This run uses the IHP SG13G2 PDK with a modified .lib file. The gates' delay, capacitance and power values were changed, so the results differ from those of the original IHP SG13G2. The other PDK files (.lef, .gds, wire RC) are unchanged.

## src/rtl/kmean_stream_loader_if.sv

```systemverilog
// kmean_stream_loader_if: stream input, config outputs and pixel-memory write port of the loader.
// The slave side is the loader itself; the master side is the stream source and the memory/engine.
interface kmean_stream_loader_if #(
    parameter int PIX_W = 24,
    parameter int AW    = 14
);
    logic [PIX_W-1:0] sin;
    logic             compute_done;
    logic [4:0]       cfg_k;
    logic [AW-1:0]    cfg_size;
    logic             cfg_err;
    logic             mem_we;
    logic [AW-1:0]    mem_addr;
    logic [PIX_W-1:0] mem_wdata;
    logic             start;
    logic             busy;
    logic             strb;
    modport master (
        output sin, compute_done,
        input  cfg_k, cfg_size, cfg_err, mem_we, mem_addr, mem_wdata, start, busy, strb
    );
    modport slave (
        input  sin, compute_done,
        output cfg_k, cfg_size, cfg_err, mem_we, mem_addr, mem_wdata, start, busy, strb
    );
endinterface

```

## src/rtl/kmean_stream_loader.sv

```systemverilog
// kmean_stream_loader: config + pixel stream receiver feeding the k-means pixel memory.
// Define LOADER_CFG_CHECK_EN to flag bad config words on cfg_err and clamp bad sizes.
module kmean_stream_loader #(
    parameter int DATA_SIZE = 10000,
    parameter int PIX_W     = 24,
    parameter int AW        = $clog2(DATA_SIZE)
) (
    input logic                  clk,
    input logic                  reset,
    kmean_stream_loader_if.slave bus
);
    typedef enum logic [2:0] {SKIP, CFG, LOAD, RUN, DONE} state_t;
    state_t        state, nxt;
    logic [AW-1:0] cnt, size_d;
    logic [4:0]    k_d;
    logic          err_d, go;
`ifdef LOADER_CFG_CHECK_EN
    localparam logic [AW:0] DMAX = (AW+1)'(DATA_SIZE);
    logic bad_size;
    always_comb begin
        bad_size = bus.sin[AW-1:0] == '0 || {1'b0, bus.sin[AW-1:0]} > DMAX;
        size_d   = bad_size ? DMAX[AW-1:0] : bus.sin[AW-1:0];
        err_d    = bad_size || |bus.sin[PIX_W-1:AW+4];
    end
`else
    assign size_d = bus.sin[AW-1:0];
    assign err_d  = 1'b0;
`endif
    assign k_d = bus.sin[AW+3:AW] == 4'd0 ? 5'd16 : {1'b0, bus.sin[AW+3:AW]};
    always_comb begin
        nxt = state;
        case (state)
            SKIP:    nxt = CFG;
            CFG:     nxt = size_d == '0 ? RUN : LOAD;
            LOAD:    nxt = cnt == bus.cfg_size - AW'(1) ? RUN : LOAD;
            RUN:     nxt = bus.compute_done ? DONE : RUN;
            default: nxt = CFG;
        endcase
    end
    always_ff @(posedge clk) state <= reset ? SKIP : nxt;
    // go marks the first RUN cycle so start lands right after the last write
    always_ff @(posedge clk) begin
        if (reset) begin
            cnt           <= '0;
            go            <= 1'b0;
            bus.cfg_k     <= 5'd16;
            bus.cfg_size  <= '0;
            bus.cfg_err   <= 1'b0;
            bus.mem_we    <= 1'b0;
            bus.mem_addr  <= '0;
            bus.mem_wdata <= '0;
            bus.start     <= 1'b0;
            bus.busy      <= 1'b0;
            bus.strb      <= 1'b0;
        end else begin
            go         <= nxt == RUN && state != RUN;
            bus.start  <= go;
            bus.strb   <= state == RUN && bus.compute_done;
            bus.busy   <= nxt inside {LOAD, RUN, DONE};
            bus.mem_we <= state == LOAD;
            if (state == CFG) begin
                cnt          <= '0;
                bus.cfg_k    <= k_d;
                bus.cfg_size <= size_d;
                bus.cfg_err  <= err_d;
            end
            if (state == LOAD) begin
                cnt           <= cnt + AW'(1);
                bus.mem_addr  <= cnt;
                bus.mem_wdata <= bus.sin;
            end
        end
    end
endmodule

```

## src/flat_wrapper.sv

```systemverilog
// flat-port wrapper written by rule: the top's interface ports become plain ports
module kmean_stream_loader_flat 
#(
    parameter int DATA_SIZE = 10000,
    parameter int PIX_W     = 24,
    parameter int AW        = $clog2(DATA_SIZE)
)
  (clk, reset, bus_sin, bus_compute_done, bus_cfg_k, bus_cfg_size, bus_cfg_err, bus_mem_we, bus_mem_addr, bus_mem_wdata, bus_start, bus_busy, bus_strb);
  kmean_stream_loader_if #(.PIX_W(PIX_W), .AW(AW)) bus_i ();
  input logic clk;
  input logic reset;
  input wire logic [$bits(bus_i.sin)-1:0] bus_sin;
  input wire logic [$bits(bus_i.compute_done)-1:0] bus_compute_done;
  output wire logic [$bits(bus_i.cfg_k)-1:0] bus_cfg_k;
  output wire logic [$bits(bus_i.cfg_size)-1:0] bus_cfg_size;
  output wire logic [$bits(bus_i.cfg_err)-1:0] bus_cfg_err;
  output wire logic [$bits(bus_i.mem_we)-1:0] bus_mem_we;
  output wire logic [$bits(bus_i.mem_addr)-1:0] bus_mem_addr;
  output wire logic [$bits(bus_i.mem_wdata)-1:0] bus_mem_wdata;
  output wire logic [$bits(bus_i.start)-1:0] bus_start;
  output wire logic [$bits(bus_i.busy)-1:0] bus_busy;
  output wire logic [$bits(bus_i.strb)-1:0] bus_strb;
  assign bus_i.sin = bus_sin;
  assign bus_i.compute_done = bus_compute_done;
  assign bus_cfg_k = bus_i.cfg_k;
  assign bus_cfg_size = bus_i.cfg_size;
  assign bus_cfg_err = bus_i.cfg_err;
  assign bus_mem_we = bus_i.mem_we;
  assign bus_mem_addr = bus_i.mem_addr;
  assign bus_mem_wdata = bus_i.mem_wdata;
  assign bus_start = bus_i.start;
  assign bus_busy = bus_i.busy;
  assign bus_strb = bus_i.strb;
  kmean_stream_loader #(.DATA_SIZE(DATA_SIZE), .PIX_W(PIX_W), .AW(AW)) u_core (.clk(clk), .reset(reset), .bus(bus_i));
endmodule
```

## config.mk

```make
export PLATFORM = ihp-sg13g2
export DESIGN_NAME = kmean_stream_loader_flat
export DESIGN_NICKNAME = d
export VERILOG_FILES = /design/src/rtl/kmean_stream_loader_if.sv /design/src/rtl/kmean_stream_loader.sv /design/src/flat_wrapper.sv
export SDC_FILE = /design/constraint.sdc
export NUM_CORES = 1
export LEC_CHECK = 0
export ABC_AREA = 1
export BUFFER_PORTS_ARGS = -buffer_cell sg13g2_buf_2
export CELL_PAD_IN_SITES_DETAIL_PLACEMENT = 1
export CELL_PAD_IN_SITES_GLOBAL_PLACEMENT = 1
export CORE_MARGIN = 17
export CORE_UTILIZATION = 43
export CTS_CLUSTER_SIZE = 4
export DETAILED_ROUTE_END_ITERATION = 8
export LIB_FILES = /design/modified/sg13g2_stdcell_typ_1p20V_25C.lib
export PLACE_DENSITY_LB_ADDON = 0.1
export RECOVER_POWER = 25
export SETUP_SLACK_MARGIN = 0.4
export SYNTH_ARGS = -nofsm -noshare
export SYNTH_HDL_FRONTEND = slang
export SYNTH_SLANG_ARGS = --single-unit
```

## constraint.sdc

```tcl
create_clock -name clk -period 1.6 [get_ports clk]
set_input_delay 0.08 -clock clk [delete_from_list [all_inputs] [get_ports clk]]
set_output_delay 0.08 -clock clk [all_outputs]
set_load 0.05 [all_outputs]
```

## ihp-sg13g2_excerpts/config.mk

```make
# From ihp-sg13g2/config.mk (excerpt)
# A value set with ?= is a default, which the design's own settings replace.
export DONT_USE_CELLS += \
sg13g2_lgcp_1 \
sg13g2_sighold \
sg13g2_slgcp_1 \
sg13g2_dfrbp_2
export IO_PLACER_V ?= Metal2
export IO_PLACER_H ?= Metal3
export CORE_MARGIN ?= 17.5
export PLACE_DENSITY ?= 0.65
export MIN_ROUTING_LAYER    ?= Metal2
export MAX_ROUTING_LAYER    ?= Metal5
```

## ihp-sg13g2_excerpts/tech.lef

```lef
# From ihp-sg13g2/lef/sg13g2_tech.lef (excerpt)
LAYER Metal1
  TYPE ROUTING ;
  DIRECTION HORIZONTAL ;
  PITCH 0.42 ;
  WIDTH 0.16 ;
END Metal1
LAYER Metal2
  TYPE ROUTING ;
  DIRECTION VERTICAL ;
  PITCH 0.48 ;
  WIDTH 0.20 ;
END Metal2
LAYER Metal3
  TYPE ROUTING ;
  DIRECTION HORIZONTAL ;
  PITCH 0.42 ;
  WIDTH 0.20 ;
END Metal3
LAYER Metal4
  TYPE ROUTING ;
  DIRECTION VERTICAL ;
  PITCH 0.48 ;
  WIDTH 0.20 ;
END Metal4
LAYER Metal5
  TYPE ROUTING ;
  DIRECTION HORIZONTAL ;
  PITCH 0.42 ;
  WIDTH 0.20 ;
END Metal5
# From ihp-sg13g2/lef/sg13g2_stdcell.lef (excerpt)
SITE CoreSite
  CLASS CORE ;
  SIZE 0.48 BY 3.78 ;
END CoreSite
```

## ihp-sg13g2_excerpts/setRC.tcl

```tcl
# From ihp-sg13g2/setRC.tcl (excerpt)
# kohm/um and pF/um, for estimates until the routed wires are extracted.
set_layer_rc -layer Metal2 -resistance 2.53519E-03 -capacitance 1.69121E-04
set_layer_rc -layer Metal3 -resistance 1.54329E-03 -capacitance 1.82832E-04
set_layer_rc -layer Metal4 -resistance 6.31424E-04 -capacitance 1.66454E-04
set_layer_rc -layer Metal5 -resistance 6.84051E-04 -capacitance 8.57431E-05
set_wire_rc -signal -resistance 2.07259E-03 -capacitance 1.73072E-04
set_wire_rc -clock -resistance 2.48603E-03 -capacitance 1.44812E-04
```

## ihp-sg13g2_excerpts/modified/cells.lib

```liberty
/* Modified .lib (not the original IHP SG13G2 values) */
/* An excerpt, not the whole library; the values are the modified ones that the flow read. Cells:
   for some kinds of gate, the type with the most total area after synthesis of run 1. Some cells of
   the worst setup path after layout of run 1 are included. Some of that path's arcs have their
   delay table, with only the index points near the path's slews and loads. Of an arc's conditions,
   only those that set its delay on the path are kept. The other tables are samples, cut to their
   first index points. Everything else is left out. */
/* /design/modified/sg13g2_stdcell_typ_1p20V_25C.lib (modified) */
library (sg13g2_stdcell_typ_1p20V_25C) {
  delay_model : table_lookup;
  capacitive_load_unit (1,pf);
  leakage_power_unit : "1pW";
  time_unit : "1ns";
  voltage_unit : "1V";
  nom_voltage : 1.2;
  power_lut_template (POWER_7x7ds1) {
    variable_1 : input_transition_time;
    variable_2 : total_output_net_capacitance;
  }
  lu_table_template (TIMING_DELAY_7x7ds1) {
    variable_1 : input_net_transition;
    variable_2 : total_output_net_capacitance;
  }
  power_lut_template (passive_POWER_7x1ds1) {
    variable_1 : input_transition_time;
  }
  cell (sg13g2_a21oi_1) {
    area : 9.072;
    cell_leakage_power : 84.713;
    pin (Y) {
      direction : "output";
      function : "!((A1*A2)+B1)";
      timing () {
        related_pin : "B1";
        timing_sense : negative_unate;
        timing_type : combinational;
        when : "(A1 * !A2)";
        cell_rise (TIMING_DELAY_7x7ds1) {
          index_1 ("0.0186, 0.0966, 0.174");
          index_2 ("0.001, 0.0234, 0.039");
          values ( \
            "0.0327463, 0.131633, 0.19866", \
            "0.0528909, 0.157708, 0.224919", \
            "0.0651665, 0.182575, 0.250487" \
          );
        }
      }
      internal_power () {
        related_pin : "B1";
        rise_power (POWER_7x7ds1) {
          index_1 ("0.0186, 0.0966, 0.174");
          index_2 ("0.001, 0.0234");
          values ( \
            "0.00196225, 0.00235377", \
            "0.00191024, 0.00213601", \
            "0.00204499, 0.00206903" \
          );
        }
      }
    }
    pin (A1) {
      direction : "input";
      capacitance : 0.00220016;
    }
    pin (A2) {
      direction : "input";
      capacitance : 0.00222613;
    }
    pin (B1) {
      direction : "input";
      capacitance : 0.00210115;
    }
  }
  cell (sg13g2_buf_1) {
    area : 7.2576;
    cell_leakage_power : 70.6029;
    pin (X) {
      direction : "output";
      function : "A";
      timing () {
        related_pin : "A";
        timing_sense : positive_unate;
        timing_type : combinational;
        cell_rise (TIMING_DELAY_7x7ds1) {
          index_1 ("0.0186, 0.0966, 0.174");
          index_2 ("0.001, 0.0234");
          values ( \
            "0.0586471, 0.136072", \
            "0.0979097, 0.176089", \
            "0.12247, 0.201519" \
          );
        }
      }
    }
    pin (A) {
      direction : "input";
      capacitance : 0.00212759;
    }
  }
  cell (sg13g2_dfrbpq_1) {
    area : 48.9888;
    cell_leakage_power : 377.782;
    pin (Q) {
      direction : "output";
      function : "IQ";
    }
    pin (CLK) {
      direction : "input";
      capacitance : 0.00185569;
      internal_power () {
        rise_power (passive_POWER_7x1ds1) {
          index_1 ("0.0186, 0.0966");
          values ( \
            "0.0113782, 0.0109803" \
          );
        }
      }
    }
    pin (D) {
      direction : "input";
      capacitance : 0.000951145;
    }
    pin (RESET_B) {
      direction : "input";
      capacitance : 0.00340806;
    }
    ff (IQ,IQN) {
      clear : "RESET_B'";
      clocked_on : "CLK";
      next_state : "D";
    }
  }
  cell (sg13g2_dfrbpq_2) {
    area : 50.8032;
    pin (Q) {
      direction : "output";
      function : "IQ";
      timing () {
        related_pin : "CLK";
        timing_sense : non_unate;
        timing_type : rising_edge;
        cell_fall (TIMING_DELAY_7x7ds1) {
          index_1 ("0.0186, 0.0966");
          index_2 ("0.001, 0.0468");
          values ( \
            "0.16346, 0.224586", \
            "0.200286, 0.261341" \
          );
        }
      }
    }
    pin (CLK) {
      direction : "input";
      capacitance : 0.00186197;
    }
    pin (D) {
      direction : "input";
      capacitance : 0.000953598;
    }
    pin (RESET_B) {
      direction : "input";
      capacitance : 0.00343758;
    }
    ff (IQ,IQN) {
      clear : "RESET_B'";
      clocked_on : "CLK";
      next_state : "D";
    }
  }
  cell (sg13g2_inv_1) {
    area : 5.4432;
    cell_leakage_power : 50.4026;
    pin (Y) {
      direction : "output";
      function : "!(A)";
      timing () {
        related_pin : "A";
        timing_sense : negative_unate;
        timing_type : combinational;
        cell_rise (TIMING_DELAY_7x7ds1) {
          index_1 ("0.0186, 0.0966");
          index_2 ("0.001, 0.0234");
          values ( \
            "0.0252946, 0.104423", \
            "0.0489951, 0.156676" \
          );
        }
      }
    }
    pin (A) {
      direction : "input";
      capacitance : 0.00249468;
    }
  }
  cell (sg13g2_nand2_1) {
    area : 7.2576;
    cell_leakage_power : 69.8712;
    pin (Y) {
      direction : "output";
      function : "!(A*B)";
      timing () {
        related_pin : "A";
        timing_sense : negative_unate;
        timing_type : combinational;
        cell_rise (TIMING_DELAY_7x7ds1) {
          index_1 ("0.0966, 0.174, 0.3294");
          index_2 ("0.001, 0.0234, 0.039");
          values ( \
            "0.039335, 0.116562, 0.156862", \
            "0.0487614, 0.146977, 0.192091", \
            "0.0606014, 0.194116, 0.250755" \
          );
        }
      }
    }
    pin (A) {
      direction : "input";
      capacitance : 0.00225103;
    }
    pin (B) {
      direction : "input";
      capacitance : 0.00232293;
    }
  }
  cell (sg13g2_nor2_1) {
    area : 7.2576;
    cell_leakage_power : 58.0465;
    pin (Y) {
      direction : "output";
      function : "!(A+B)";
    }
    pin (A) {
      direction : "input";
      capacitance : 0.00209807;
    }
    pin (B) {
      direction : "input";
      capacitance : 0.00201415;
    }
  }
  cell (sg13g2_nor2_2) {
    area : 10.8864;
    pin (Y) {
      direction : "output";
      function : "!(A+B)";
      timing () {
        related_pin : "B";
        timing_sense : negative_unate;
        timing_type : combinational;
        cell_rise (TIMING_DELAY_7x7ds1) {
          index_1 ("0.0186, 0.0966, 0.174");
          index_2 ("0.001, 0.0234");
          values ( \
            "0.0434853, 0.139044", \
            "0.0722189, 0.186539", \
            "0.0870044, 0.226258" \
          );
        }
      }
    }
    pin (A) {
      direction : "input";
      capacitance : 0.00400429;
    }
    pin (B) {
      direction : "input";
      capacitance : 0.00386698;
    }
  }
  cell (sg13g2_o21ai_1) {
    area : 9.072;
    cell_leakage_power : 135.505;
    pin (Y) {
      direction : "output";
      function : "!((A1+A2)*B1)";
      timing () {
        related_pin : "A1";
        timing_sense : negative_unate;
        timing_type : combinational;
        cell_rise (TIMING_DELAY_7x7ds1) {
          index_1 ("0.0186, 0.0966, 0.174");
          index_2 ("0.001, 0.0234, 0.039");
          values ( \
            "0.070852, 0.237045, 0.350843", \
            "0.101069, 0.271394, 0.385492", \
            "0.120717, 0.300791, 0.415307" \
          );
        }
      }
      internal_power () {
        related_pin : "B1";
        rise_power (POWER_7x7ds1) {
          index_1 ("0.0186, 0.0966, 0.174");
          index_2 ("0.001, 0.0234, 0.039");
          values ( \
            "0.00253743, 0.0033069, 0.00329548", \
            "0.00230764, 0.00295326, 0.00301165", \
            "0.0025298, 0.00273652, 0.00294082" \
          );
        }
      }
    }
    pin (A1) {
      direction : "input";
      capacitance : 0.00262981;
    }
    pin (A2) {
      direction : "input";
      capacitance : 0.00260567;
    }
    pin (B1) {
      direction : "input";
      capacitance : 0.00250351;
    }
  }
  cell (sg13g2_tiehi) {
    area : 7.2576;
    cell_leakage_power : 35.4203;
    pin (L_HI) {
      direction : "output";
      function : "1";
    }
  }
  cell (sg13g2_xor2_1) {
    area : 14.5152;
    cell_leakage_power : 206.995;
    pin (X) {
      direction : "output";
      function : "(A^B)";
      timing () {
        related_pin : "A";
        timing_sense : non_unate;
        timing_type : combinational;
        cell_rise (TIMING_DELAY_7x7ds1) {
          index_1 ("0.0186, 0.0966");
          index_2 ("0.001, 0.0234");
          values ( \
            "0.0710587, 0.230707", \
            "0.105681, 0.270758" \
          );
        }
      }
    }
    pin (A) {
      direction : "input";
      capacitance : 0.00557291;
    }
    pin (B) {
      direction : "input";
      capacitance : 0.00498154;
    }
  }
}
```

# results with the modified .lib
-- Yosys cells after proc, flatten, opt, wreduce, memory -nomap -nowiden
Index checks and enable logic that the tools add are counted.
- output and inout bits: 62
- latch bits: 0
- word-level logic and storage cells: 34
- memories: 0
- bits in writable memories: 0
- memory bits (read-only): 0
- input port bits: 27
- bits in registers: 79
- reductions and logical operators: 6
- shifts and indexed selects: 0
- $add $sub $neg: 2
- bitwise logic cells: 0
- multipliers: 0
- magnitude comparators: 0
- divide/modulo/power cells: 0
- equality and inequality tests: 8
- muxes and demuxes: 7
- operator list (kind ; count):
    14-bit two-way mux ; 2
    14-bit by 1-bit adder with 14-bit output, second input constant ; 1
    14-bit equality test ; 1
    14-bit logical NOT ; 1
    14-bit by 1-bit subtractor with 14-bit output, second input constant ; 1
    3-bit by 2-bit equality test with 1-bit output, second input constant ; 4
    3-bit one-hot mux with 3 select lines ; 1
    5-bit two-way mux ; 1
    4-bit logical NOT ; 1
    3-bit by 1-bit equality test with 1-bit output, second input constant ; 1
    3-bit equality test, second input constant ; 1
    3-bit two-way mux ; 1
    3-bit by 2-bit inequality test with 1-bit output, second input constant ; 1
    3-bit nonzero test ; 1
    1-bit logical AND ; 2
    1-bit two-way mux ; 2
    2-bit nonzero test ; 1

-- Longest topological paths before layout
Gate-level depths: netlist of run 1.
- word-level depth: 6
- gate-level depth with buffers: 16
- mapped depth without buffers: 16

-- Worst setup path after synthesis of run 1
OpenSTA, ideal clock, no wires.
- kind: register -> register
- start point: reg u_core.bus.cfg_size[0] (netlist name)
- end point: reg u_core.go
- clock period less this slack: 1.427 ns
- setup slack: 0.173 ns
- library setup time: 0.121 ns
- arrival time: 1.306 ns
- data required time: 1.479 ns
- cell stages (with the launch flop): 14
- buffers on the path: 0
- path through: dfrbpq_1 nor2_2 nand4_1 inv_2 nand4_1 nor2b_1 nand4_1 nand2_1 nand2_1 nand2_1 nand2_1 a21oi_1 a21oi_2 nor2_2
- cells in the longest elaborated chain, start to end: 6
- ends and longest elaborated chain (element ; line ; RTL):
    14-bit by 1-bit subtractor with 14-bit output ; kmean_stream_loader.sv:35 ; LOAD: nxt = cnt == bus.cfg_size - AW'(1) ? RUN : LOAD;
    14-bit equality test ; kmean_stream_loader.sv:35 ;
    1-bit two-way mux ; kmean_stream_loader.sv:35 ;
    3-bit one-hot mux with 3 select lines ; kmean_stream_loader.sv:32 ; case (state)
    3-bit by 2-bit equality test with 1-bit output ; kmean_stream_loader.sv:56 ; go <= nxt == RUN && state != RUN;
    1-bit logical AND ; kmean_stream_loader.sv:56 ;
    end signal: assignment ; kmean_stream_loader.sv:45 ; go <= 1'b0;
    end signal: assignment ; kmean_stream_loader.sv:56 ;
    end: declaration ; kmean_stream_loader.sv:16 ; logic err_d, go;
No other way between the ends.
A chain may end at the register's enable or synchronous reset.

-- Worst setup path after layout of run 1
- start point: reg u_core.bus.cfg_size[1] (netlist name)
- end point: reg u_core.go
- cells in the longest elaborated chain, start to end: 6
- ends and longest elaborated chain (element ; line):
    14-bit by 1-bit subtractor with 14-bit output ; kmean_stream_loader.sv:35
    14-bit equality test ; kmean_stream_loader.sv:35
    1-bit two-way mux ; kmean_stream_loader.sv:35
    3-bit one-hot mux with 3 select lines ; kmean_stream_loader.sv:32
    3-bit by 2-bit equality test with 1-bit output ; kmean_stream_loader.sv:56
    1-bit logical AND ; kmean_stream_loader.sv:56
No other way between the ends.

-- The excerpt's cells in the synthesized netlist of run 1
- cells by type (library cell ; count ; area (um^2)):
    dfrbpq_1 ; 78 ; 3821.1
    a21oi_1 ; 77 ; 698.5
    o21ai_1 ; 63 ; 571.5
    nand2_1 ; 56 ; 406.4
    inv_1 ; 64 ; 348.4
    buf_1 ; 23 ; 166.9
    nor2_1 ; 20 ; 145.2
    nor2_2 ; 2 ; 21.8
    xor2_1 ; 1 ; 14.5
    tiehi ; 1 ; 7.3
    other types (13) ; 60 ; 618.6
    all cells ; 445 ; 6820.2

-- Cell delays on the worst setup path of the routed design of run 1
Extracted parasitics: loads include the wires, and delays are computed at the effective capacitance, not at the whole load.
- kind: register -> register
- launch clock arrival: 0.3959 ns
- arcs (library cell ; pins ; edges ; wire delay to the input (ns) ; input slew (ns) ; load capacitance (pF) ; cell delay (ns) ; arrival at the output (ns)):
    dfrbpq_2 ; CLK->Q ; rise->fall ; 0.0000 ; 0.0441 ; 0.0141 ; 0.1929 ; 0.5888
    nor2_2 ; B->Y ; fall->rise ; 0.0002 ; 0.0341 ; 0.0090 ; 0.0845 ; 0.6736
    buf_1 ; A->X ; rise->rise ; 0.0001 ; 0.0773 ; 0.0054 ; 0.1035 ; 0.7771
    buf_1 ; A->X ; rise->rise ; 0.0001 ; 0.0392 ; 0.0116 ; 0.1056 ; 0.8829
    nand2_1 ; A->Y ; rise->fall ; 0.0002 ; 0.0658 ; 0.0175 ; 0.1091 ; 0.9922
    nand2_1 ; A->Y ; fall->rise ; 0.0002 ; 0.1027 ; 0.0096 ; 0.0703 ; 1.0627
    nand3_1 ; A->Y ; rise->fall ; 0.0001 ; 0.0556 ; 0.0067 ; 0.0827 ; 1.1455
    nand2_1 ; B->Y ; fall->rise ; 0.0001 ; 0.0731 ; 0.0105 ; 0.0690 ; 1.2146
    nand2_1 ; A->Y ; rise->fall ; 0.0002 ; 0.0564 ; 0.0060 ; 0.0577 ; 1.2726
    a21oi_1 ; B1->Y ; fall->rise ; 0.0001 ; 0.0456 ; 0.0042 ; 0.0540 ; 1.3266
    nand2_1 ; A->Y ; rise->fall ; 0.0000 ; 0.0474 ; 0.0047 ; 0.0496 ; 1.3763
    a21oi_1 ; B1->Y ; fall->rise ; 0.0000 ; 0.0383 ; 0.0040 ; 0.0513 ; 1.4277
    nand2_1 ; A->Y ; rise->fall ; 0.0001 ; 0.0457 ; 0.0066 ; 0.0569 ; 1.4847
    a21oi_1 ; B1->Y ; fall->rise ; 0.0001 ; 0.0469 ; 0.0047 ; 0.0568 ; 1.5415
    nand3_1 ; B->Y ; rise->fall ; 0.0001 ; 0.0505 ; 0.0083 ; 0.0981 ; 1.6397
    a21oi_2 ; B1->Y ; fall->rise ; 0.0001 ; 0.0818 ; 0.0076 ; 0.0608 ; 1.7006
    a21oi_2 ; A2->Y ; rise->fall ; 0.0001 ; 0.0487 ; 0.0174 ; 0.0646 ; 1.7652
    nor2_2 ; B->Y ; fall->rise ; 0.0005 ; 0.0511 ; 0.0020 ; 0.0602 ; 1.8260
- arrival time: 1.8260 ns
- data required time: 1.8689 ns
- setup slack: 0.0430 ns

# results with the modified .lib
==> run_results.csv, run 1 <==
group,metric,value,unit
outcome,status,"finished with violations",
outcome,violations,"max-fanout violations",
cts,clk_pin_slew_worst_paths,0.04,ns
detailed_routing,drc,0,
critical_path,cp_top_family,"simple AND/OR/NAND/NOR gates",
power,seqPwrFrac,0.507,
floorplan,die_w,160,um
yosys,synth_warnings,1,
placement,port-buffer-count,87,
power,internal_power,0.00467,W
cts,cts_sinks,78,
floorplan,die_y,160,um
sta,setup_violations,0,
detailed_routing,vias,4060,
critical_path,startpoint_type,"flop",
power,comb_power_share,0.227,
cts,ctsLongestPathBuffers,2,
floorplan,start_util,0.450,
floorplan,dieArea,25600,um2
critical_path,worstPathArrival,1.83,ns
sta,worstMarginPinSlew,0.269,ns
floorplan,taps,0,
sta,rsz0062_at_grt,"true",
sta,max_freq,642,MHz
critical_path,timing.critical_path.buf_inv,2,
detailed_routing,vias_per_cell,5.58,
placement,place_area,8310,um2
sta,period_minus_slack,1.56,ns
global_route,grt_max_degree,17,
yosys,ys_seq_elements,78,
placement,gp_congestion,0.500,
cells_and_area,nets,741,
power,power_density,623,nW/um2
placement,dp_cells,622,
detailed_routing,drt_pass1_iterations,4,
cts,cts_inserted_buffers,17,
sta,drv_fanout,1,
detailed_routing,drt_wl_total,19200,um
sta,final_max_slew_viol_count,0,
critical_path,worst_path_largest_cell_delay,0.19,ns
cells_and_area,layoutNonFillerInstCount,727,
power,ir_drop,0.0123,V
cells_and_area,nFillCells,1078,
power,swShare,0.233,
power,p_leak,202,nW
sta,hold_viol,0,
yosys,netlist_instances,445,
yosys,synth.distinct_cells,23,
run,cap_violations,0,
cts,htree_num_levels,4,
detailed_routing,antenna_left,0,
yosys,seq_area_frac_synth,0.560,
yosys,yosysTopAreaCell,"dfrbpq_1",
power,p_sw,0.00141,W
detailed_routing,drtIter0Drc,309,
cts,clkLatencyLatePin,0.40,ns
critical_path,cpMostUsedCell,"nand2_1",
global_route,grt_pass1_wl,27700,um
global_route,antenna_found_initial,0,
critical_path,crit_slowest_cell,"dfrbpq_2",
sta,finClkSkew,0.00954,ns
sta,slew-limit-headroom,0.893,
yosys,avgSynthCellArea,15.3,um2
critical_path,cp.required,1.87,ns
global_route,grt_pass1_vias,4058,
detailed_routing,wl_per_cell,26.4,um
cells_and_area,stdcell_area,9760,um2
min_path,hold_class,"input pin to flop",
power,clkPwrFrac,0.266,
placement,dp_hpwl,12400,um
floorplan,rows,32,
cts,cts_tree,"built",
yosys,synth_top_area_frac,0.560,
yosys,synth_area_leaders,"dfrbpq_1 56%, a21oi_1 10%, o21ai_1 8.4%",
floorplan,core,15200,um2
critical_path,critPathMaxFanout,3,
critical_path,critPathCaptureType,"flop",
global_route,grtUsageTotal,0.0949,
global_route,grt_overflow,0,
yosys,netlist_area,6820,um2
cells_and_area,area_growth,43.1,%
cells_and_area,drive_gt1_frac,0.183,
sta,finalCritPeriodShare,0.973,
floorplan,boundaryPins,89,
cells_and_area,antenna-diode-count,0,
cts,cts_root_buf,"buf_4",
critical_path,path_class,"flop to flop",
critical_path,path_cells,"nor2_2 -> buf_1 -> buf_1 -> nand2_1 -> nand2_1 -> nand3_1 -> nand2_1 -> nand2_1 -> a21oi_1 -> nand2_1 -> a21oi_1 -> nand2_1 -> a21oi_1 -> nand3_1 -> a21oi_2 -> a21oi_2 -> nor2_2",
==> worst register-to-register path, stage by stage, from the launching register on <==
cell and delay, ns:
dfrbpq_2 0.19, nor2_2 0.08, buf_1 0.10, buf_1 0.11, nand2_1 0.11, nand2_1 0.07
nand3_1 0.08, nand2_1 0.07, nand2_1 0.06, a21oi_1 0.05, nand2_1 0.05, a21oi_1 0.05
nand2_1 0.06, a21oi_1 0.06, nand3_1 0.10, a21oi_2 0.06, a21oi_2 0.06, nor2_2 0.06
==> repair_timing <==
action                                 CTS  global route
setup endpoints to repair               48            50
endpoints found under the hold margin   46             0
gates resized for setup                 20            36
hold buffers                            25             0
pin swaps                               14            14
gates cloned                             0             0
setup buffers                           34            14
==> power by group through the flow <==
stage	clock [W]	combinational (W)	sequential [W]
3_5_place_dp	0	0.00110	0.00312
6_report	0.00162	0.00138	0.00308
4_1_cts	0.00163	0.00125	0.00308
3_3_place_gp	0	0.00107	0.00311
5_1_grt	0.00173	0.00150	0.00310
2_1_floorplan	0	0.000396	0.00342
==> sequential cells by signal, indices dropped and copies added, names as in the netlist <==
name / flops
u_core.bus.mem_addr: 14
u_core.bus.mem_we: 1
u_core.bus.start: 1
u_core.bus.mem_wdata: 24
u_core.bus.cfg_size: 14
u_core.bus.busy: 1
u_core.state: 2
u_core.go: 1
u_core.bus.cfg_k: 5
u_core.bus.strb: 1
u_core.cnt: 14
==> cell usage after synthesis (all sizes together) <==
cell type	instances
a21o	3
a21oi	78
a221oi	5
a22oi	4
buf	23
dfrbpq	78
inv	65
nand2	56
nand2b	6
nand3	21
nand3b	2
nand4	9
nor2	22
nor2b	1
nor3	4
nor4	2
o21ai	63
tiehi	1
tielo	1
xor2	1
==> per-layer routing <==
layer | track usage | wire length [um] | up-vias
Metal5 | 0 | 10 | -
Metal3 | 0.131 | 7310 | 136
Metal2 | 0.264 | 11000 | 1897
Metal1 | - | - | 2023
Metal4 | 0.00106 | 885 | 4
==> cell families after synthesis <==
family | share of synthesized area
compound gates | 0.211
buf+inv | 0.0766
simple gates | 0.148
flops | 0.560
other cells | 0.00213
xor+xnor | 0.00213
==> per-stage QoR <==
stage / utilization / setup slack (ns) / hold slack [ns] / total power, W / setup TNS [ns]
after floorplan: - / 0.246 / 0.177 / 0.00381 / 0
after global placement: 0.549 / 0.193 / 0.243 / 0.00419 / 0
after detailed placement: 0.549 / 0.0820 / 0.247 / 0.00422 / 0
after CTS: 0.630 / 0.157 / 0.0478 / 0.00596 / 0
after global routing: 0.644 / -0.0808 / 0.0719 / 0.00632 / -0.153
final: 0.644 / 0.0430 / 0.0882 / 0.00608 / 0
==> cell type report <==
type / instances / area, um2 / area share
flip-flops and latches: 78 / 3840 / 0.393
multi-input cells: 277 / 2550 / 0.261
repair buffers: 196 / 1930 / 0.197
tie cells: 79 / 573 / 0.0588
clock buffers: 32 / 501 / 0.0513
inverters: 65 / 374 / 0.0383
==> final timing paths <==
check | from | to | slack, ns | cells after the start
max | u_core.bus.cfg_size[1]$_SDFFE_PP0P_ | u_core.go$_SDFF_PP0_ | 0.04 | 17
min | bus_sin[6] | u_core.state[0]$_SDFF_PP0_ | 0.09 | 6
max reg2reg | u_core.bus.cfg_size[1]$_SDFFE_PP0P_ | u_core.go$_SDFF_PP0_ | 0.04 | 17
min reg2reg | u_core.go$_SDFF_PP0_ | u_core.bus.start$_SDFF_PP0_ | 0.26 | 2
==> cell usage in the layout, fill, tap and decap left out, drive strengths merged <==
cell         instances
a21oi               78
buf                203
tiehi               78
nor2b                1
tielo                1
dlygate4sd3         25
a221oi               5
nand4                9
nand3               21
nor3                 4
inv                 65
o21ai               63
nand2b               6
a22oi                4
nor2                22
a21o                 3
xor2                 1
nor4                 2
nand3b               2
nand2               56
dfrbpq              78
Note: power is estimated with default switching activity, not from simulation.
==> inputs of run 2 (changes only) <==
--- a/config.mk
+++ b/config.mk
@@ -9,6 +9,7 @@
 export BUFFER_PORTS_ARGS = -buffer_cell sg13g2_buf_2
 export CELL_PAD_IN_SITES_DETAIL_PLACEMENT = 1
 export CELL_PAD_IN_SITES_GLOBAL_PLACEMENT = 1
+export CORE_ASPECT_RATIO = 0.5
 export CORE_MARGIN = 17
 export CORE_UTILIZATION = 43
 export CTS_CLUSTER_SIZE = 4
# results with the modified .lib
==> run_results.csv, run 2 (synthesis results as in run 1) <==
group,metric,value,unit
outcome,status,"finished with violations",
outcome,violations,"max-fanout violations",
detailed_routing,drt_pass1_iterations,4,
critical_path,cp.required,1.83,ns
power,swShare,0.210,
global_route,grt_max_degree,17,
global_route,grt_pass1_wl,28300,um
cts,clk_pin_slew_worst_paths,0.03,ns
power,power_density,697,nW/um2
floorplan,die_y,123,um
floorplan,taps,0,
cells_and_area,nets,752,
cts,cts_root_buf,"buf_8",
critical_path,critPathCaptureType,"flop",
global_route,grt_overflow,0,
sta,holdWs,0.164,ns
cts,cts_sinks,78,
critical_path,r2r-start,"u_core.bus.cfg_size[0]$_SDFFE_PP0P_",
critical_path,worstPathArrival,1.72,ns
cells_and_area,area_growth,49.9,%
critical_path,ff2ff_setup_slack,0.11,ns
sta,hold_viol,0,
sta,period_minus_slack,1.49,ns
detailed_routing,drt_wl_total,18500,um
detailed_routing,wl_per_cell,25.1,um
sta,worstMarginPinSlew,0.289,ns
power,finalPower,0.00713,W
placement,gp_congestion,0.509,
cts,htree_num_levels,4,
cts,cts_tree,"built",
run,cap_violations,0,
min_path,hold_class,"input pin to flop",
sta,layout_setup_ws,0.112,ns
floorplan,boundaryPins,89,
global_route,grt_pass1_vias,4152,
power,seqPwrFrac,0.433,
detailed_routing,drc,0,
cells_and_area,drive_gt1_frac,0.191,
cells_and_area,final_common_cell,"buf_1",
power,comb_power_share,0.191,
detailed_routing,antenna_left,0,
critical_path,path_class,"flop to flop",
sta,setup_violations,0,
min_path,min-delay-start,"reset",
cts,clkLatencyLatePin,0.35,ns
power,p_leak,204,nW
critical_path,cpMostUsedCell,"nand2_1",
cts,ctsLongestPathBuffers,2,
power,internal_power,0.00563,W
floorplan,dieArea,26100,um2
sta,final_max_slew_viol_count,0,
sta,max_freq,672,MHz
cells_and_area,layoutNonFillerInstCount,738,
placement,port-buffer-count,87,
cells_and_area,nFillCells,1069,
min_path,hold_depth,3,
placement,dp_hpwl,12300,um
cells_and_area,regMostFlops,"u_core.bus.mem_wdata",
critical_path,timing.critical_path.buf_inv,2,
floorplan,rows,23,
critical_path,r2r_end,"u_core.go$_SDFF_PP0_",
cells_and_area,antenna-diode-count,0,
critical_path,critPathMaxFanout,3,
critical_path,worst_path_largest_cell_delay,0.21,ns
min_path,whs_endpoint,"u_core.state[0]$_SDFF_PP0_",
sta,finalCritPeriodShare,0.930,
cells_and_area,stdcell_area,10200,um2
power,p_sw,0.00150,W
critical_path,cp_top_family,"simple AND/OR/NAND/NOR gates",
placement,place_area,8340,um2
sta,slew-limit-headroom,0.885,
placement,dp_slack,0.0909,ns
placement,dp_cells,627,
detailed_routing,drtIter0Drc,189,
cells_and_area,final_cell_mix,"112 x buf_1, 78 x tiehi, 73 x buf_2, 70 x a21oi_1, 70 x dfrbpq_1",
floorplan,core,15400,um2
critical_path,crit_slowest_cell,"nand4_1",
sta,rsz0062_at_grt,"true",
sta,finClkSkew,0.00259,ns
power,ir_drop,0.0124,V
cells_and_area,largest_reg_flops,24,
sta,drv_fanout,1,
floorplan,start_util,0.442,
critical_path,startpoint_type,"flop",
critical_path,path_cells,"nor2_2 -> nand4_1 -> inv_2 -> nand4_1 -> buf_2 -> nand2_1 -> nand2_1 -> nand2_1 -> nand2_1 -> a21oi_1 -> nand3_1 -> a21oi_2 -> a21oi_2 -> nor2_2",
detailed_routing,vias_per_cell,5.37,
cts,cts_inserted_buffers,17,
global_route,grtUsageTotal,0.0957,
critical_path,r2r_cells,14,
global_route,antenna_found_initial,0,
floorplan,die_w,212,um
power,clkPwrFrac,0.376,
detailed_routing,vias,3965,
==> run 2: final cells by class <==
cell class	instances	area, um2	area share
Clock buffer	32	858	0.0840
Inverter	65	379	0.0371
Timing Repair Buffer	207	2010	0.196
Sequential cell	78	3840	0.375
Multi-Input combinational cell	277	2570	0.251
Tie cell	79	573	0.0561
==> run 2: power groups by stage <==
stage	registers, W	logic [W]	clock network, W
after CTS	0.00309	0.00126	0.00272
after floorplan	0.00342	0.000396	0
final	0.00309	0.00136	0.00268
after global routing	0.00310	0.00147	0.00281
after detailed placement	0.00312	0.00110	0
after global placement	0.00311	0.00109	0
==> run 2: tightest hold or removal path, delay by kind of cell <==
kind / cells / cell delay, ns
buffers and inverters: 2 / 0.33
AOI/OAI and AO/OA: 1 / 0.04
==> run 2: worst max-delay path by stage <==
stage | start | endpoint | slack [ns] | cells past startpoint
2_1_floorplan | u_core.bus.cfg_size[1]$_SDFFE_PP0P_ | u_core.go$_SDFF_PP0_ | 0.25 | 13
3_5_place_dp | u_core.bus.cfg_size[1]$_SDFFE_PP0P_ | u_core.go$_SDFF_PP0_ | 0.09 | 11
5_1_grt | u_core.bus.cfg_size[0]$_SDFFE_PP0P_ | u_core.go$_SDFF_PP0_ | -0.05 | 14
6_report | u_core.bus.cfg_size[0]$_SDFFE_PP0P_ | u_core.go$_SDFF_PP0_ | 0.11 | 14
4_1_cts | u_core.bus.cfg_size[0]$_SDFFE_PP0P_ | u_core.go$_SDFF_PP0_ | 0.16 | 11
3_3_place_gp | u_core.bus.cfg_size[1]$_SDFFE_PP0P_ | u_core.go$_SDFF_PP0_ | 0.19 | 13
==> run 2: metrics by stage <==
step                       util  setup TNS (ns)
after floorplan               -               0
after global placement    0.540               0
after detailed placement  0.540               0
after CTS                 0.650               0
after global routing      0.662         -0.0563
final                     0.662               0
==> run 2: what timing repair did <==
action / 4_1_cts / 5_1_grt
setup endpoints to repair: 51 / 53
setup buffers: 43 / 9
hold buffers: 27 / 0
endpoints found under the hold margin: 47 / 0
pin swaps: 15 / 13
resized for setup: 23 / 43
==> run 2: layer usage <==
layer	track usage	wire length, um
Metal4	0	463
Metal5	0	0
Metal2	0.245	10200
Metal3	0.148	7800
